This design was run with a modified .lib file in place of the original IHP SG13G2 PDK's. Gate delays, capacitances and power were changed (see the excerpt below), so these are not the results of the original IHP SG13G2. The PDK's .lef, .gds and wire RC files are unchanged.

===== src/rtl/imem_port_arbiter.sv =====
// Instruction-memory port arbiter: loader byte writes vs. CPU word fetches.
// BOOT stalls the CPU until l_done; RUN arbitrates with a fetch starvation guard.
//
// Ports:
//   clk, rst              clock and synchronous active-high reset
//   l_valid/l_addr/l_data loader byte-write request; l_ready accepts it
//   l_done                one-cycle pulse, program fully loaded
//   f_req/f_addr          fetch request (even byte address); f_gnt accepts it
//   f_valid/f_instr       fetched word, one cycle after grant
//   f_err                 misaligned-fetch pulse, one cycle after grant
//   cpu_stall             high while booting
//   mem_*                 single memory port (1-cycle registered read data)
module imem_port_arbiter #(
  parameter int BUS_WIDTH = 16,
  parameter int MAX_WAIT  = 4
) (
  input  logic                 clk,
  input  logic                 rst,
  input  logic                 l_valid,
  input  logic [BUS_WIDTH-1:0] l_addr,
  input  logic [7:0]           l_data,
  output logic                 l_ready,
  input  logic                 l_done,
  input  logic                 f_req,
  input  logic [BUS_WIDTH-1:0] f_addr,
  output logic                 f_gnt,
  output logic                 f_valid,
  output logic [BUS_WIDTH-1:0] f_instr,
  output logic                 f_err,
  output logic                 cpu_stall,
  output logic                 mem_rd_en,
  output logic                 mem_wr_en,
  output logic [BUS_WIDTH-1:0] mem_addr,
  output logic [7:0]           mem_wdata,
  input  logic [BUS_WIDTH-1:0] mem_rdata
);

  localparam logic [0:0] BOOT = 1'b0;
  localparam logic [0:0] RUN  = 1'b1;

  localparam logic [7:0] WAIT_MAX = 8'(MAX_WAIT);

  logic [0:0] state;
  logic [7:0] wait_cnt;
  logic       rd_pend;
  logic       err_pend;

  logic in_run;
  logic starved;
  logic odd;
  logic f_win;
  logic l_win;

  always_comb begin
    in_run  = (state == RUN) && !rst;
    starved = f_req && (wait_cnt == WAIT_MAX);
    odd     = f_addr[0];
    // In BOOT fetch never wins, so the loader takes any valid write.
    f_win   = in_run && f_req && (starved || !l_valid);
    l_win   = !rst && l_valid && !f_win;
  end

  always_comb begin
    l_ready   = l_win;
    f_gnt     = f_win;
    mem_wr_en = l_win;
    // A misaligned fetch is granted but never touches memory.
    mem_rd_en = f_win && !odd;
    mem_addr  = '0;
    mem_wdata = '0;
    unique case (1'b1)
      mem_wr_en: begin
        mem_addr  = l_addr;
        mem_wdata = l_data;
      end
      mem_rd_en: begin
        mem_addr  = f_addr;
      end
      default: begin
      end
    endcase
  end

  // Reset drops any in-flight read or error immediately.
  assign f_valid   = rd_pend && !rst;
  assign f_err     = err_pend && !rst;
  assign f_instr   = mem_rdata;
  assign cpu_stall = (state == BOOT) || rst;

  always_ff @(posedge clk) begin
    if (rst) begin
      state    <= BOOT;
      wait_cnt <= '0;
      rd_pend  <= 1'b0;
      err_pend <= 1'b0;
    end else begin
      rd_pend  <= mem_rd_en;
      err_pend <= f_win && odd;
      if (state == BOOT) begin
        wait_cnt <= '0;
        if (l_done) begin
          state <= RUN;
        end
      end else if (f_win || !f_req) begin
        wait_cnt <= '0;
      end else if (wait_cnt != WAIT_MAX) begin
        wait_cnt <= wait_cnt + 8'd1;
      end
    end
  end

endmodule

===== config.mk =====
export PLATFORM = ihp-sg13g2
export DESIGN_NAME = imem_port_arbiter
export DESIGN_NICKNAME = d
export VERILOG_FILES = /design/src/rtl/imem_port_arbiter.sv
export SDC_FILE = /design/constraint.sdc
export NUM_CORES = 1
export LEC_CHECK = 0
export BUFFER_PORTS_ARGS = -buffer_cell sg13g2_buf_2
export CORE_AREA = 18 18 83 86
export DETAILED_ROUTE_END_ITERATION = 8
export DIE_AREA = 0 0 101 104
export LIB_FILES = /design/modified/sg13g2_stdcell_typ_1p20V_25C.lib
export PLACE_DENSITY = 0.86
export SYNTH_ARGS = -nofsm -noshare
export SYNTH_HDL_FRONTEND = slang
export SYNTH_SLANG_ARGS = --single-unit

===== constraint.sdc =====
create_clock -name clk -period 2.4 [get_ports clk]
set_clock_uncertainty 0.05 [all_clocks]
set_input_delay 0.24 -clock clk [delete_from_list [all_inputs] [get_ports clk]]
set_output_delay 0.24 -clock clk [all_outputs]
set_load 0.02 [all_outputs]

===== ihp-sg13g2_excerpts/config.mk =====
# Some lines of ihp-sg13g2/config.mk
# A value set with ?= is a default, which the design's own settings replace.
export DONT_USE_CELLS += \
sg13g2_lgcp_1 \
sg13g2_sighold \
sg13g2_slgcp_1 \
sg13g2_dfrbp_2
export MIN_ROUTING_LAYER    ?= Metal2
export MAX_ROUTING_LAYER    ?= Metal5

===== ihp-sg13g2_excerpts/tech.lef =====
# Some lines of ihp-sg13g2/lef/sg13g2_tech.lef
LAYER Metal1
  TYPE ROUTING ;
  DIRECTION HORIZONTAL ;
  PITCH 0.42 ;
  WIDTH 0.16 ;
END Metal1
LAYER Metal2
  TYPE ROUTING ;
  DIRECTION VERTICAL ;
  PITCH 0.48 ;
  WIDTH 0.20 ;
END Metal2
LAYER Metal3
  TYPE ROUTING ;
  DIRECTION HORIZONTAL ;
  PITCH 0.42 ;
  WIDTH 0.20 ;
END Metal3
LAYER Metal4
  TYPE ROUTING ;
  DIRECTION VERTICAL ;
  PITCH 0.48 ;
  WIDTH 0.20 ;
END Metal4
LAYER Metal5
  TYPE ROUTING ;
  DIRECTION HORIZONTAL ;
  PITCH 0.42 ;
  WIDTH 0.20 ;
END Metal5
# Some lines of ihp-sg13g2/lef/sg13g2_stdcell.lef
SITE CoreSite
  CLASS CORE ;
  SIZE 0.48 BY 3.78 ;
END CoreSite

===== ihp-sg13g2_excerpts/setRC.tcl =====
# Some lines of ihp-sg13g2/setRC.tcl
# Resistance in kohm and capacitance in pF, per um of wire. Final timing uses extracted values instead.
set_layer_rc -layer Metal2 -resistance 2.53519E-03 -capacitance 1.69121E-04
set_layer_rc -layer Metal3 -resistance 1.54329E-03 -capacitance 1.82832E-04
set_layer_rc -layer Metal4 -resistance 6.31424E-04 -capacitance 1.66454E-04
set_layer_rc -layer Metal5 -resistance 6.84051E-04 -capacitance 8.57431E-05
set_wire_rc -signal -resistance 2.07259E-03 -capacitance 1.73072E-04
set_wire_rc -clock -resistance 2.48603E-03 -capacitance 1.44812E-04

===== ihp-sg13g2_excerpts/modified/cells.lib =====
/* modified .lib: these are not the original PDK's values */
/* Excerpt of the modified library that the flow read. Cells: for some kinds of gate, the type with
   the most instances after synthesis of the first run. It also covers part of the worst setup path
   after synthesis of the first run. Delay tables are given for some arcs of that path, cut to the
   rows and columns near its slews and loads. The other tables are samples, cut to their first index
   points. Everything else is left out. */
/* /design/modified/sg13g2_stdcell_typ_1p20V_25C.lib (modified) */
library (sg13g2_stdcell_typ_1p20V_25C) {
  delay_model : table_lookup;
  capacitive_load_unit (1,pf);
  leakage_power_unit : "1pW";
  time_unit : "1ns";
  voltage_unit : "1V";
  input_threshold_pct_fall : 50;
  input_threshold_pct_rise : 50;
  nom_voltage : 1.2;
  output_threshold_pct_fall : 50;
  output_threshold_pct_rise : 50;
  slew_lower_threshold_pct_fall : 20;
  slew_lower_threshold_pct_rise : 20;
  slew_upper_threshold_pct_fall : 80;
  slew_upper_threshold_pct_rise : 80;
  power_lut_template (POWER_7x7ds1) {
    variable_1 : input_transition_time;
    variable_2 : total_output_net_capacitance;
  }
  lu_table_template (TIMING_DELAY_7x7ds1) {
    variable_1 : input_net_transition;
    variable_2 : total_output_net_capacitance;
  }
  power_lut_template (passive_POWER_7x1ds1) {
    variable_1 : input_transition_time;
  }
  cell (sg13g2_and2_1) {
    area : 9.072;
    cell_leakage_power : 96.327;
    pin (X) {
      direction : "output";
      function : "(A*B)";
      timing () {
        related_pin : "A";
        timing_sense : positive_unate;
        timing_type : combinational;
        cell_rise (TIMING_DELAY_7x7ds1) {
          index_1 ("0.0186, 0.0966");
          index_2 ("0.001, 0.0234, 0.039");
          values ( \
            "0.0948054, 0.193167, 0.255663", \
            "0.140837, 0.24059, 0.302977" \
          );
        }
      }
    }
    pin (A) {
      direction : "input";
      capacitance : 0.00211032;
      rise_capacitance : 0.00211183;
      fall_capacitance : 0.00210881;
    }
    pin (B) {
      direction : "input";
      capacitance : 0.00210498;
      rise_capacitance : 0.00214928;
      fall_capacitance : 0.00206067;
    }
  }
  cell (sg13g2_buf_1) {
    area : 7.2576;
    cell_leakage_power : 87.1504;
    pin (X) {
      direction : "output";
      function : "A";
      internal_power () {
        related_pin : "A";
        rise_power (POWER_7x7ds1) {
          index_1 ("0.0186, 0.0966");
          index_2 ("0.001, 0.0234");
          values ( \
            "0.00411438, 0.00440958", \
            "0.003919, 0.00416096" \
          );
        }
      }
    }
    pin (A) {
      direction : "input";
      capacitance : 0.0027387;
      rise_capacitance : 0.0027742;
      fall_capacitance : 0.0027032;
    }
  }
  cell (sg13g2_buf_2) {
    area : 9.072;
    pin (X) {
      direction : "output";
      function : "A";
      timing () {
        related_pin : "A";
        timing_sense : positive_unate;
        timing_type : combinational;
        cell_rise (TIMING_DELAY_7x7ds1) {
          index_1 ("0.0186, 0.0966, 0.174");
          index_2 ("0.001, 0.0468");
          values ( \
            "0.0633572, 0.142608", \
            "0.105664, 0.186137", \
            "0.133038, 0.215185" \
          );
        }
      }
    }
    pin (A) {
      direction : "input";
      capacitance : 0.0031693;
      rise_capacitance : 0.00322223;
      fall_capacitance : 0.00311638;
    }
  }
  cell (sg13g2_dfrbpq_1) {
    area : 48.9888;
    cell_leakage_power : 454.359;
    pin (Q) {
      direction : "output";
      function : "IQ";
      timing () {
        related_pin : "CLK";
        timing_sense : non_unate;
        timing_type : rising_edge;
        cell_rise (TIMING_DELAY_7x7ds1) {
          index_1 ("0.0186, 0.0966, 0.174");
          index_2 ("0.001, 0.0234, 0.039");
          values ( \
            "0.212584, 0.301316, 0.360226", \
            "0.263681, 0.353195, 0.412262", \
            "0.298591, 0.38794, 0.446993" \
          );
        }
      }
    }
    pin (CLK) {
      direction : "input";
      capacitance : 0.00337901;
      rise_capacitance : 0.00362261;
      fall_capacitance : 0.00309481;
      internal_power () {
        rise_power (passive_POWER_7x1ds1) {
          index_1 ("0.0186, 0.0966, 0.174");
          values ( \
            "0.00740136, 0.00714254, 0.00716022" \
          );
        }
      }
    }
    pin (D) {
      direction : "input";
      capacitance : 0.00173194;
      rise_capacitance : 0.00171963;
      fall_capacitance : 0.00174426;
    }
    pin (RESET_B) {
      direction : "input";
      capacitance : 0.00620573;
      rise_capacitance : 0.00621784;
      fall_capacitance : 0.00619562;
    }
    ff (IQ,IQN) {
      clear : "RESET_B'";
      clocked_on : "CLK";
      next_state : "D";
    }
  }
  cell (sg13g2_inv_1) {
    area : 5.4432;
    cell_leakage_power : 47.8824;
    pin (Y) {
      direction : "output";
      function : "!(A)";
      timing () {
        related_pin : "A";
        timing_sense : negative_unate;
        timing_type : combinational;
        cell_rise (TIMING_DELAY_7x7ds1) {
          index_1 ("0.0186, 0.0966");
          index_2 ("0.001, 0.0234");
          values ( \
            "0.0257059, 0.106121", \
            "0.0497917, 0.159224" \
          );
        }
      }
    }
    pin (A) {
      direction : "input";
      capacitance : 0.00346961;
      rise_capacitance : 0.00353223;
      fall_capacitance : 0.00340701;
    }
  }
  cell (sg13g2_nand2b_1) {
    area : 9.072;
    pin (Y) {
      direction : "output";
      function : "!(!A_N*B)";
      timing () {
        related_pin : "A_N";
        timing_sense : positive_unate;
        timing_type : combinational;
        cell_fall (TIMING_DELAY_7x7ds1) {
          index_1 ("0.0186, 0.0966, 0.174");
          index_2 ("0.0234, 0.039");
          values ( \
            "0.228508, 0.320782", \
            "0.275741, 0.368237", \
            "0.304943, 0.397441" \
          );
        }
      }
    }
    pin (A_N) {
      direction : "input";
      capacitance : 0.00233187;
      rise_capacitance : 0.00236298;
      fall_capacitance : 0.00230075;
    }
    pin (B) {
      direction : "input";
      capacitance : 0.00314638;
      rise_capacitance : 0.00326946;
      fall_capacitance : 0.00302332;
    }
  }
  cell (sg13g2_nand3_1) {
    area : 9.072;
    cell_leakage_power : 95.9033;
    pin (Y) {
      direction : "output";
      function : "!(A*B*C)";
      timing () {
        related_pin : "C";
        timing_sense : negative_unate;
        timing_type : combinational;
        cell_fall (TIMING_DELAY_7x7ds1) {
          index_1 ("0.0186, 0.0966, 0.174");
          index_2 ("0.001, 0.0234, 0.039");
          values ( \
            "0.0822976, 0.277219, 0.411038", \
            "0.119366, 0.322219, 0.456755", \
            "0.14384, 0.360264, 0.496572" \
          );
        }
      }
      internal_power () {
        related_pin : "C";
        rise_power (POWER_7x7ds1) {
          index_1 ("0.0186, 0.0966, 0.174");
          index_2 ("0.001, 0.0234");
          values ( \
            "0.00239822, 0.00241038", \
            "0.00218173, 0.00230158", \
            "0.00224279, 0.00224406" \
          );
        }
      }
    }
    pin (A) {
      direction : "input";
      capacitance : 0.00299496;
      rise_capacitance : 0.00303237;
      fall_capacitance : 0.00295755;
    }
    pin (B) {
      direction : "input";
      capacitance : 0.00312987;
      rise_capacitance : 0.00323951;
      fall_capacitance : 0.00302023;
    }
    pin (C) {
      direction : "input";
      capacitance : 0.00309834;
      rise_capacitance : 0.00322426;
      fall_capacitance : 0.00297241;
    }
  }
  cell (sg13g2_nor2_1) {
    area : 7.2576;
    cell_leakage_power : 56.388;
    pin (Y) {
      direction : "output";
      function : "!(A+B)";
    }
    pin (A) {
      direction : "input";
      capacitance : 0.00264539;
      rise_capacitance : 0.0026206;
      fall_capacitance : 0.00267019;
    }
    pin (B) {
      direction : "input";
      capacitance : 0.00253958;
      rise_capacitance : 0.00260371;
      fall_capacitance : 0.00247545;
    }
  }
  cell (sg13g2_nor2_2) {
    area : 10.8864;
    pin (Y) {
      direction : "output";
      function : "!(A+B)";
      timing () {
        related_pin : "B";
        timing_sense : negative_unate;
        timing_type : combinational;
        cell_rise (TIMING_DELAY_7x7ds1) {
          index_1 ("0.0966, 0.174, 0.3294");
          index_2 ("0.001, 0.0234, 0.039");
          values ( \
            "0.061386, 0.158558, 0.214111", \
            "0.0739537, 0.192319, 0.252786", \
            "0.091383, 0.243946, 0.317358" \
          );
        }
      }
    }
    pin (A) {
      direction : "input";
      capacitance : 0.00504889;
      rise_capacitance : 0.00500911;
      fall_capacitance : 0.00508866;
    }
    pin (B) {
      direction : "input";
      capacitance : 0.00487576;
      rise_capacitance : 0.00500347;
      fall_capacitance : 0.00474803;
    }
  }
  cell (sg13g2_o21ai_1) {
    area : 9.072;
    cell_leakage_power : 94.98;
    pin (Y) {
      direction : "output";
      function : "!((A1+A2)*B1)";
      timing () {
        related_pin : "A2";
        timing_sense : negative_unate;
        timing_type : combinational;
        cell_rise (TIMING_DELAY_7x7ds1) {
          index_1 ("0.0186, 0.0966, 0.174");
          index_2 ("0.001, 0.0234");
          values ( \
            "0.0842167, 0.311564", \
            "0.126572, 0.362868", \
            "0.1563, 0.412985" \
          );
        }
      }
    }
    pin (A1) {
      direction : "input";
      capacitance : 0.00300068;
      rise_capacitance : 0.00308312;
      fall_capacitance : 0.00291824;
    }
    pin (A2) {
      direction : "input";
      capacitance : 0.00297313;
      rise_capacitance : 0.00313951;
      fall_capacitance : 0.00280676;
    }
    pin (B1) {
      direction : "input";
      capacitance : 0.00285657;
      rise_capacitance : 0.00293666;
      fall_capacitance : 0.00277648;
    }
  }
  cell (sg13g2_or4_1) {
    area : 14.5152;
    cell_leakage_power : 104.252;
    pin (X) {
      direction : "output";
      function : "(A+B+C+D)";
      timing () {
        related_pin : "A";
        timing_sense : positive_unate;
        timing_type : combinational;
        cell_rise (TIMING_DELAY_7x7ds1) {
          index_1 ("0.0186, 0.0966");
          index_2 ("0.001, 0.0234");
          values ( \
            "0.0655235, 0.133075", \
            "0.107311, 0.174714" \
          );
        }
      }
    }
    pin (A) {
      direction : "input";
      capacitance : 0.00289839;
      rise_capacitance : 0.00291314;
      fall_capacitance : 0.00288364;
    }
    pin (B) {
      direction : "input";
      capacitance : 0.00279681;
      rise_capacitance : 0.00283612;
      fall_capacitance : 0.00275751;
    }
    pin (C) {
      direction : "input";
      capacitance : 0.00276012;
      rise_capacitance : 0.00281721;
      fall_capacitance : 0.00270303;
    }
    pin (D) {
      direction : "input";
      capacitance : 0.00266816;
      rise_capacitance : 0.00278496;
      fall_capacitance : 0.00255137;
    }
  }
  cell (sg13g2_tiehi) {
    area : 7.2576;
    cell_leakage_power : 63.292;
    pin (L_HI) {
      direction : "output";
      function : "1";
    }
  }
  cell (sg13g2_xor2_1) {
    area : 14.5152;
    cell_leakage_power : 146.005;
    pin (X) {
      direction : "output";
      function : "(A^B)";
      timing () {
        related_pin : "A";
        timing_sense : non_unate;
        timing_type : combinational;
        cell_rise (TIMING_DELAY_7x7ds1) {
          index_1 ("0.0186, 0.0966, 0.174");
          index_2 ("0.001, 0.0234");
          values ( \
            "0.0610752, 0.198294", \
            "0.0908332, 0.232718", \
            "0.109044, 0.261695" \
          );
        }
      }
    }
    pin (A) {
      direction : "input";
      capacitance : 0.00568782;
      rise_capacitance : 0.00575551;
      fall_capacitance : 0.00562011;
    }
    pin (B) {
      direction : "input";
      capacitance : 0.00508425;
      rise_capacitance : 0.0051646;
      fall_capacitance : 0.00500391;
    }
  }
}

Results with the modified .lib:
* Cells and area after synthesis of the first run, for the excerpt's cell types *
instances and area
  cell                          count  area of all instances (um2)
  nand3_1                       32     290.3
  buf_1                         20     145.2
  o21ai_1                       15     136.1
  dfrbpq_1                      11     538.9
  nor2_1                        11     79.8
  and2_1                        10     90.7
  xor2_1                        5      72.6
  buf_2                         3      27.2
  or4_1                         2      29.0
  nand2b_1                      2      18.1
  inv_1                         2      10.9
  nor2_2                        1      10.9
  tiehi                         1      7.3
  types not in the excerpt (9)  20     219.5
  total                         135    1676.5

* Cell delays on the worst setup path before layout of the first run *
Ideal clock, no wire load.

launch
  kind = in2out
  input arrival = 0.2400 ns

arc by arc
  cell      timing arc  edge in and out  input transition (ns)  load (pF)  arc delay (ns)  output arrival (ns)
  nand2b_1  A_N to Y    fall to fall     0.0000                 0.0248     0.2252          0.4652
  nor2_2    B to Y      fall to rise     0.2206                 0.0226     0.2029          0.6681
  buf_2     A to X      rise to rise     0.1711                 0.0322     0.1880          0.8561
  nand3_1   C to Y      rise to fall     0.0894                 0.0028     0.1323          0.9884
  o21ai_1   A2 to Y     fall to rise     0.1011                 0.0200     0.3298          1.3181

end of the path
  arrival time = 1.3181 ns
  data required time = 2.1100 ns
  path slack = 0.7919 ns

Results with the modified .lib:
==> summary.md, run 1 <==
| Metric | Value |
|---|---|
| H-Tree Depth | 1 |
| Clock Path Buffers | 2 |
| Cell seen most often among critical-path stages | buf_1 |
| First-pass GRT wire length | 7.34 mm |
| IO Port Bufs | 75 |
| Clk Latency, worst-skew pair | 0.20 ns |
| WP data required | 2.11 ns |
| Worst-path clk slew | 0.07 ns |
| Fraction of layout cells with a size suffix above 1 | 37.8% |
| DP Cell Count | 205 |
| Synth unique cells | 22 |
| Synth cell count leaders | 32 x nand3_1, 20 x buf_1, 15 x o21ai_1 |
| CP Launch Point | state |
| CTS tree | built |
| Final TNS setup | 0 ns |
| Total setup buffers inserted after CTS | 0 |
| Tot Pwr | between 200 and 300 uW |
| Worst reg2reg path startpoint | state |
| Routed Antenna Nets | 0 |
| Cell accounting for the most synthesized area | dfrbpq_1 |
| Hold Path Origin | f_addr[0] |
| Row count | 17 |
| Status | finished clean |
| Slowest-stage cell, CP | or4_1 |
| Mean post-synth cell area | 12.4 sq um |
| Top-count cell post-synth | nand3_1 |
| CP Class | reg2out |
| Gpl congestion | around 0.58 |
| Metal3 wire length | 1.89 mm |
| Static Leak | 123 nW |
| TritonCTS Buffers | 3 |
| Metal2 wire length | between 2 and 3 mm |
| Min cycle time layout | 2.05 ns |
| Clock net sink count | 11 |
| Hpwl dp | 4.27 mm |
| FMAX | 488 MHz |
| Tapcells | 0 |
| Critical Path AT | around 1.8 ns |
| Total number of vias | 1036 |
| Slew Limit Fails | 0 |
| Max FO, Critical Path | 7 |
| Avg WL per Cell | approximately 23 um |
| Max-fanout violation count | 0 |
| Final setup viols | 0 |
| Routed wire length | slightly below 5 mm |
| Cell area power density | 128 nW/um^2 |
| Pin count of the biggest net entering global routing | 9 |
| GRT Residual Overflow | 0 |
| Area contributors post-synth | dfrbpq_1 32%, nand3_1 17%, buf_1 8.7%, o21ai_1 8.1%, and2_1 5.4% |
| All-Layer GR Usage | 6.40% |
| Warnings from Yosys | 1 |
| Inserted Diodes | 0 |
| Worst min path class | in2reg |
| Hold_buf cts | 0 |
| CTS resizes | 0 |
| Synthesis-to-layout area growth | 38.7% |
| Share of the synthesized area in the top cell type | approximately a third |
| Pre-Repair DR Iteration Count | 4 |
| Drc violations | 0 |
| Die width | 101 um |
| Final count of hold timing violations | 0 |
| Initial DRC Count | 45 |
| Crit-path cells | nand3b_1 -> or4_1 -> buf_1 -> buf_1 -> nand3_1 -> o21ai_1 -> buf_2 |
| Initial antenna violation count | 0 |
| Final Non-Filler Cells | 209 |
| Syn Std Cell Area | 1680 sq um |
| Worst path max stage delay | about 0.31 ns |
| Vias per cell | around 5.0 |
| Synth Flop Type | dfrbpq_1 |
| Max transition margin | 83.6% |
| RSZ-0062 raised after global routing | false |
| Post-synthesis sequential area ratio | 32.1% |
| DP Worst Slack | 0.524 ns |
| Setup ws final | approximately 0.35 ns |
| Worst slew pin tran | approximately 0.41 ns |
| Worst Setup End Kind | primary output |
| VDD IR-drop max | 1180 uV |
| Vias in the first global route | around 1100 |
| Clock root buffer | buf_2 |
| Initial core utilization | 40.6% |
| Die H | between 100 and 150 um |
| Crit path launch type | register |
| Fin util | ~56% |
| Mapped Cells | 135 |
| Core region area | about 4100 sq um |
| Period utilization | 85.3% |
| Metal4 wire len | 25 um |
| Max_cap viols | 0 |
| #FFs+latches synth | 11 |
| Fin nets | 271 |
| Full die area | approximately 11000 sq um |
| Io pins | 108 |
path summary, 6_finish.rpt:
| path | slack (ns) | endpoint | cells past startpoint |
|---|---|---|---|
| worst min register to register | 0.40 | state | 2 |
| worst max register to register | 0.93 | wait_cnt[7] | 4 |
| worst min-delay path | 0.17 | rd_pend | 2 |
| worst max-delay path | 0.35 | mem_addr[3] | 7 |
worst max-delay path: cells and delay by family (launching register included):
family	cells	cell delay, ns
buf+inv	3	0.46
simple gates	3	0.71
compound gates	1	0.09
flops	1	0.30
per-stage QoR:
| stage | instance area [sq um] | hold WS, ns |
|---|---|---|
| floorplan | 1750 | 0.265 |
| global placement | 2290 | 0.360 |
| detailed placement | 2290 | 0.372 |
| CTS | 2330 | 0.171 |
| global route | 2330 | 0.149 |
| finish | 2330 | 0.173 |
cells in the final DEF, fill, tap and decap left out, types with 3 or more instances in the layout:
cell type | synthesis | routed
o21ai_1 | 15 | 15
buf_2 | 3 | 78
and2_1 | 10 | 10
tiehi | 1 | 11
nor3_1 | 4 | 4
xor2_1 | 5 | 5
nand3_1 | 32 | 32
dfrbpq_1 | 11 | 11
inv_1 | 2 | 3
nor2b_1 | 4 | 4
nor2_1 | 11 | 11
buf_1 | 20 | 11
kinds of logic (layout without fill, tap and decap cells):
kind of cell / count (synthesis) / in the layout / synth area share [%]
xor+xnor: 7 / 7 / 6.06
buf+inv: 28 / 92 / 13.5
flops: 11 / 11 / 32.1
other cells: 1 / 11 / 0.433
simple gates: 73 / 73 / 39.7
compound gates: 15 / 15 / 8.12
registers in the layout (all words and copies together) (netlist names):
signal	cells
err_pend	1
rd_pend	1
state	1
wait_cnt	8
power breakdown:
group          switching [mW]  total (mW)  internal (mW)
sequential           0.000934       0.166          0.165
combinational          0.0432      0.0716         0.0283
clock                  0.0418      0.0610         0.0191
routing by layer:
metal   vias up  track usage, %  part of all wire, %
Metal1      587               -                    -
Metal2      439            17.9                   60
Metal4        0           0.236                 0.52
Metal5        -               0                    0
Metal3       10            8.89                   39
layout make-up:
cell class | count | area, sq um
Clock buffer | 3 | 27.2
Inverter | 2 | 10.9
Tie cell | 11 | 79.8
Clock inverter | 1 | 5.44
Sequential cell | 11 | 539
Multi-Input combinational cell | 95 | 904
Timing Repair Buffer | 86 | 760
Fill cell | 265 | 1810
Power figures use the tool's default switching activity.
==> inputs of run 2 (changes only) <==
CORE_AREA = 35 35 100 103   (was 18 18 83 86)
DIE_AREA = 0 0 135 138   (was 0 0 101 104)
Results with the modified .lib:
==> summary.md, run 2 (synthesis results as in run 1) <==
| Metric | Value |
|---|---|
| Status | finished clean (unchanged) |
| Final count of hold timing violations | 0 (unchanged) |
| Tapcells | 0 (unchanged) |
| Metal3 wire length | 3.14 mm (was 1.89 mm) |
| Io pins | 108 (unchanged) |
| Vias in the first global route | 1043 (was 1089) |
| Crit path launch type | register (unchanged) |
| Cell area power density | 129 nW/um^2 (was 128 nW/um^2) |
| Delay-heaviest family, CP | simple AND/OR/NAND/NOR gates (unchanged) |
| Avg WL per Cell | 28.3 um (was 23.1 um) |
| First-pass GRT wire length | 7.84 mm (was 7.34 mm) |
| Total number of vias | 1013 (was 1036) |
| Worst-path clk slew | 0.07 ns (about the same) |
| Register name with the most flops | wait_cnt (unchanged) |
| Cell seen most often among critical-path stages | buf_1 (unchanged) |
| Hold Path Sink | rd_pend (unchanged) |
| Initial DRC Count | 45 (unchanged) |
| Fin util | 55.9% (was 56.3%) |
| Metal4 wire len | 13 um (was 25 um) |
| Worst Setup End Kind | primary output (unchanged) |
| Worst min path class | in2reg (unchanged) |
| Synthesis-to-layout area growth | 38.7% (unchanged) |
| Clk Latency, worst-skew pair | 0.20 ns (about the same) |
| Period utilization | 83.8% (was 85.3%) |
| Inserted Diodes | 0 (unchanged) |
| Die H | 138 um (was 104 um) |
| Die width | 135 um (was 101 um) |
| H-Tree Depth | 1 (unchanged) |
| Max-fanout violation count | 0 (unchanged) |
| Hpwl dp | 5.32 mm (was 4.27 mm) |
| FILL cells | 267 (was 265) |
| Clock power frac | 20.2% (was 20.4%) |
| Routed wire length | 5.92 mm (was 4.83 mm) |
| WP data required | 2.11 ns (about the same) |
| Max_cap viols | 0 (unchanged) |
| Crit-path cells | nand3b_1 -> or4_1 -> buf_1 -> buf_1 -> nand3_1 -> o21ai_1 -> buf_2 (unchanged) |
| Combinational share of power | 24.3% (was 24.0%) |
| Hold Path Origin | f_addr[0] (unchanged) |
| Clock root buffer | buf_2 (unchanged) |
| IO Port Bufs | 75 (unchanged) |
| Final setup viols | 0 (unchanged) |
| Worst slew pin tran | 0.446 ns (was 0.410 ns) |
| Slowest-stage cell, CP | dfrbpq_1 (was or4_1) |
| Worst Reg2Reg Path Length in Cells | 4 (unchanged) |
| Most common cell after layout, fill and taps aside | buf_2 (unchanged) |
| All-Layer GR Usage | 3.98% (was 6.40%) |
| FMAX | 497 MHz (was 488 MHz) |
| Hold_buf cts | 0 (unchanged) |
| Switching portion of total power | 28.9% (was 28.8%) |
| Final TNS setup | 0 ns (unchanged) |
| CTS tree | built (unchanged) |
| Max FFs per register | 8 (unchanged) |
| Max FO, Critical Path | 8 (was 7) |
| TritonCTS Buffers | 3 (unchanged) |
| Max transition margin | 82.2% (was 83.6%) |
| VDD IR-drop max | 1270 uV (was 1180 uV) |
| CTS resizes | 0 (unchanged) |
| Critical Path AT | 1.72 ns (was 1.76 ns) |
| Hold Path Depth | 2 (unchanged) |
| Clock Path Buffers | 2 (unchanged) |
| Reg2reg end | wait_cnt[6] (was wait_cnt[7]) |
| Psw | 86.4 uW (was 85.9 uW) |
| Slew Limit Fails | 0 (unchanged) |
| Gpl congestion | 0.617 (was 0.578) |
| Vias per cell | 4.85 (was 4.96) |
| Full die area | 18600 sq um (was 10500 sq um) |
| Fraction of layout cells with a size suffix above 1 | 37.8% (unchanged) |
| Initial antenna violation count | 0 (unchanged) |
| Row count | 17 (unchanged) |
| Fin nets | 271 (unchanged) |
| Total setup buffers inserted after CTS | 0 (unchanged) |
| Routed Antenna Nets | 0 (unchanged) |
| Metal2 wire length | 2.76 mm (was 2.92 mm) |
| Min cycle time layout | 2.01 ns (was 2.05 ns) |
| Drc violations | 0 (unchanged) |
| GRT Residual Overflow | 0 (unchanged) |
| Commonest non-fill, non-tap cells in the layout | 78 x buf_2, 32 x nand3_1, 15 x o21ai_1 (unchanged) |
| Core region area | 4160 sq um (was 4130 sq um) |
| Pin count of the biggest net entering global routing | 9 (unchanged) |
| Initial core utilization | 40.3% (was 40.6%) |
| RSZ-0062 raised after global routing | false (unchanged) |
| Reg2reg setup slack | 0.95 ns (was 0.93 ns) |
| Worst path max stage delay | 0.30 ns (was 0.31 ns) |
| Clock net sink count | 11 (unchanged) |
| Pre-Repair DR Iteration Count | 3 (was 4) |
| CP Class | reg2out (unchanged) |
| Static Leak | 124 nW (was 123 nW) |
| Seq pwr share | 55.6% (about the same) |
| Buf+Inv Stages, Crit Path | 3 (unchanged) |
| Worst reg2reg path startpoint | state (unchanged) |
| Int Power | 213 uW (about the same) |
==> run 2: cell counts in the layout (fill, tap and decap cells not counted) <==
No cell type changed its count.
==> run 2: how the worst max path moves through the flow <==
stage                     startpoint      endpoint  slack, ns  depth (start not counted)
after floorplan                  rst  mem_addr[10]       0.79                          5
after global placement           rst  mem_addr[10]       0.58                          8
after detailed placement         rst  mem_addr[11]       0.55                          8
after CTS                      state  mem_addr[11]       0.38                          7
after global routing           state   mem_addr[3]       0.21                          7
final                          state  mem_addr[11]       0.39                          7
==> run 2: power by group through the flow <==
stage | Combinational [mW] | Clock, mW | Sequential (mW)
after floorplan | 0.0477 | 0 | 0.170
after global placement | 0.0720 | 0 | 0.170
after detailed placement | 0.0728 | 0 | 0.170
after CTS | 0.0731 | 0.0626 | 0.166
after global routing | 0.0793 | 0.0680 | 0.166
final | 0.0726 | 0.0604 | 0.166
==> run 2: area by class of cell <==
class	count	area (sq um)	area share, %
tie	11	79.8	3.43
clock buffer	3	27.2	1.17
inverter	2	10.9	0.468
multi-input combinational	95	904	38.8
clock inverter	1	5.44	0.234
sequential	11	539	23.2
timing repair buffer	86	760	32.7
==> run 2: metal layers <==
layer	up-vias	global-route usage (%)	share of wire, %
Metal1	585	-	-
Metal2	421	8.24	47
Metal3	7	7.67	53
Metal4	0	0.0235	0.22
Metal5	-	0	0
==> run 2: per-stage QoR <==
stage | hold WS, ns | instance area, sq um | setup slack [ns] | power, mW | cells
2_1_floorplan | 0.265 | 1750 | 0.792 | 0.217 | 145
3_3_place_gp | 0.361 | 2290 | 0.582 | 0.242 | 205
3_5_place_dp | 0.371 | 2290 | 0.547 | 0.243 | 205
4_1_cts | 0.162 | 2330 | 0.384 | 0.302 | 209
5_1_grt | 0.159 | 2330 | 0.209 | 0.313 | 209
6_report | 0.159 | 2330 | 0.389 | 0.299 | 209
==> inputs of run 3 (changes only) <==
CORE_AREA = 35 35 107 110   (was 35 35 100 103)
DIE_AREA = 0 0 142 145   (was 0 0 135 138)
PLACE_DENSITY = 0.75   (was 0.86)
clock period = 1.8 ns   (was 2.4 ns; I/O delays follow)
Results with the modified .lib:
==> summary.md, run 3 (synthesis results as in run 1) <==
| Metric | Value |
|---|---|
| First-pass GRT wire length | 8.40 mm (was 7.84 mm) |
| Metal2 wire length | 3.44 mm (was 2.76 mm) |
| Final setup viols | 0 (unchanged) |
| Hold Path Depth | 2 (unchanged) |
| Drc violations | 0 (unchanged) |
| Metal2 GRT Util | 9.56% (was 8.24%) |
| All-Layer GR Usage | 3.86% (was 3.98%) |
| Full die area | 20600 sq um (was 18600 sq um) |
| Metal4 wire len | 55 um (was 13 um) |
| Max FO, Critical Path | 8 (unchanged) |
| Worst Setup End Kind | primary output (unchanged) |
| Pre-Repair DR Iteration Count | 4 (was 3) |
| Initial DRC Count | 61 (was 45) |
| Die width | 142 um (was 135 um) |
| Final TNS setup | 0 ns (unchanged) |
| Final Non-Filler Cells | 217 (was 209) |
| Slew Limit Fails | 0 (unchanged) |
| VDD IR-drop max | 1700 uV (was 1270 uV) |
| Max FFs per register | 8 (unchanged) |
| Reg2reg end | wait_cnt[3] (was wait_cnt[6]) |
| Hold Path Origin | f_addr[0] (unchanged) |
| Tapcells | 0 (unchanged) |
| Hpwl dp | 5.57 mm (was 5.32 mm) |
| Gpl congestion | 0.554 (was 0.617) |
| Max transition margin | 86.2% (was 82.2%) |
| Period utilization | 96.0% |
| Register name with the most flops | wait_cnt (unchanged) |
| Crit path launch type | register (unchanged) |
| Final count of hold timing violations | 0 (unchanged) |
| Initial antenna violation count | 0 (unchanged) |
| RSZ-0062 raised after global routing | true (was false) |
| Cell area power density | 176 nW/um^2 (was 129 nW/um^2) |
| Status | finished clean (unchanged) |
| Seq pwr share | 52.0% (was 55.6%) |
| Row count | 19 (was 17) |
| Initial core utilization | 32.6% (was 40.3%) |
| Vias in the first global route | 1118 (was 1043) |
| Int Power | 308 uW (was 213 uW) |
| TritonCTS Buffers | 3 (unchanged) |
| Min cycle time layout | 1.73 ns |
| DP Cell Count | 209 (was 205) |
| Worst-path clk slew | 0.05 ns (was 0.07 ns) |
| Inserted Diodes | 0 (unchanged) |
| Clock Path Buffers | 2 (unchanged) |
| Clock power frac | 24.7% (was 20.2%) |
| Fin nets | 279 (was 271) |
| Fraction of layout cells with a size suffix above 1 | 41.9% (was 37.8%) |
| Register area | 544 sq um (was 539 sq um) |
| Clock net sink count | 11 (unchanged) |
| Tot Pwr | 429 uW (was 299 uW) |
| Multi-input logic area | 914 sq um (was 904 sq um) |
| Reg2reg setup slack | 0.42 ns (was 0.95 ns) |
| FMAX | 578 MHz |
| Static Leak | 186 nW (was 124 nW) |
| Io pins | 108 (unchanged) |
| Metal4 Use GR | 0.0638% (was 0.0235%) |
| WP data required | 1.57 ns (was 2.11 ns) |
| Psw | 121 uW (was 86.4 uW) |
| Vias per cell | 4.94 (was 4.85) |
| Die H | 145 um (was 138 um) |
| H-Tree Depth | 1 (unchanged) |
| Most common cell after layout, fill and taps aside | buf_2 (unchanged) |
| IO Port Bufs | 75 (unchanged) |
| Routed Antenna Nets | 0 (unchanged) |
| Total number of vias | 1071 (was 1013) |
| Worst reg2reg path startpoint | state (unchanged) |
| Max-fanout violation count | 0 (unchanged) |
| CTS tree | built (unchanged) |
| Critical Path AT | 1.50 ns (was 1.72 ns) |
| Synthesis-to-layout area growth | 45.2% (was 38.7%) |
| CP Class | reg2out (unchanged) |
| Setup ws final | 0.0713 ns (was 0.389 ns) |
| Max_cap viols | 0 (unchanged) |
| Worst Reg2Reg Path Length in Cells | 6 (was 4) |
| GRT Residual Overflow | 0 (unchanged) |
| Avg WL per Cell | 28.8 um (was 28.3 um) |
| Clk Latency, worst-skew pair | 0.20 ns (about the same) |
| Commonest non-fill, non-tap cells in the layout | 81 x buf_2, 32 x nand3_1, 15 x o21ai_1 (was 78 x buf_2, 32 x nand3_1, 15 x o21ai_1) |
| Pin count of the biggest net entering global routing | 9 (unchanged) |
| Combinational share of power | 23.3% (was 24.3%) |
| DP Worst Slack | 0.204 ns (was 0.547 ns) |
| GR peak layer | Metal2 (unchanged) |
| Clock root buffer | buf_4 (was buf_2) |
| Metal3 wire length | 2.74 mm (was 3.14 mm) |
| Metal3 GRT Util | 6.11% (was 7.67%) |
| Hold Path Sink | rd_pend (unchanged) |
| Worst slew pin tran | 0.346 ns (was 0.446 ns) |
| FILL cells | 327 (was 267) |
| Switching portion of total power | 28.2% (was 28.9%) |
| Core region area | 5140 sq um (was 4160 sq um) |
| Worst min path class | in2reg (unchanged) |
| Routed wire length | 6.24 mm (was 5.92 mm) |
run 3: critical path: stages, from the launching register on:
cell and delay, ns:
dfrbpq_2 0.28, or4_1 0.23, or4_1 0.26, and2_1 0.16, buf_2 0.12, and2_1 0.13
buf_2 0.12
run 3: cell type report:
type / instances / area share [%]
Clock buffer: 3 / 1.79
Clock inverter: 1 / 0.224
Inverter: 2 / 0.447
Multi-Input combinational cell: 95 / 37.6
Sequential cell: 11 / 22.4
Tie cell: 11 / 3.28
Timing Repair Buffer: 94 / 34.4
run 3: repair_timing:
item / 4_1_cts / 5_1_grt
setup endpoints to repair: 6 / 20
resized for setup: 1 / 10
pin swaps: 0 / 5
hold buffers: 0 / 0
setup buffers: 1 / 3
run 3: how the worst max path moves through the flow:
stage	start	to	depth (start not counted)
after global placement	wait_cnt[4]	mem_addr[10]	6
after CTS	wait_cnt[4]	mem_addr[10]	6
after detailed placement	rst	mem_wdata[5]	7
after floorplan	state	mem_addr[10]	5
final	wait_cnt[3]	mem_wdata[5]	6
after global routing	wait_cnt[3]	mem_wdata[5]	6
run 3: stage by stage:
stage	util, %	instance area, sq um	hold WS (ns)
6_report	47.4	2430	0.0903
5_1_grt	47.4	2430	0.0820
4_1_cts	46.5	2390	0.0841
3_5_place_dp	45.4	2330	0.305
3_3_place_gp	45.4	2330	0.305
2_1_floorplan	-	1750	0.205
run 3: power groups by stage:
stage | combinational [mW] | clock, mW | sequential, mW
final | 0.100 | 0.106 | 0.223
after floorplan | 0.0635 | 0 | 0.226
after global routing | 0.110 | 0.121 | 0.223
after global placement | 0.0986 | 0 | 0.227
after CTS | 0.100 | 0.110 | 0.223
after detailed placement | 0.0994 | 0 | 0.227
run 3: routing by layer:
metal / vias to the layer above / share of wire, %
Metal5: - / 0
Metal4: 0 / 0.88
Metal3: 10 / 44
Metal2: 460 / 55
Metal1: 601 / -
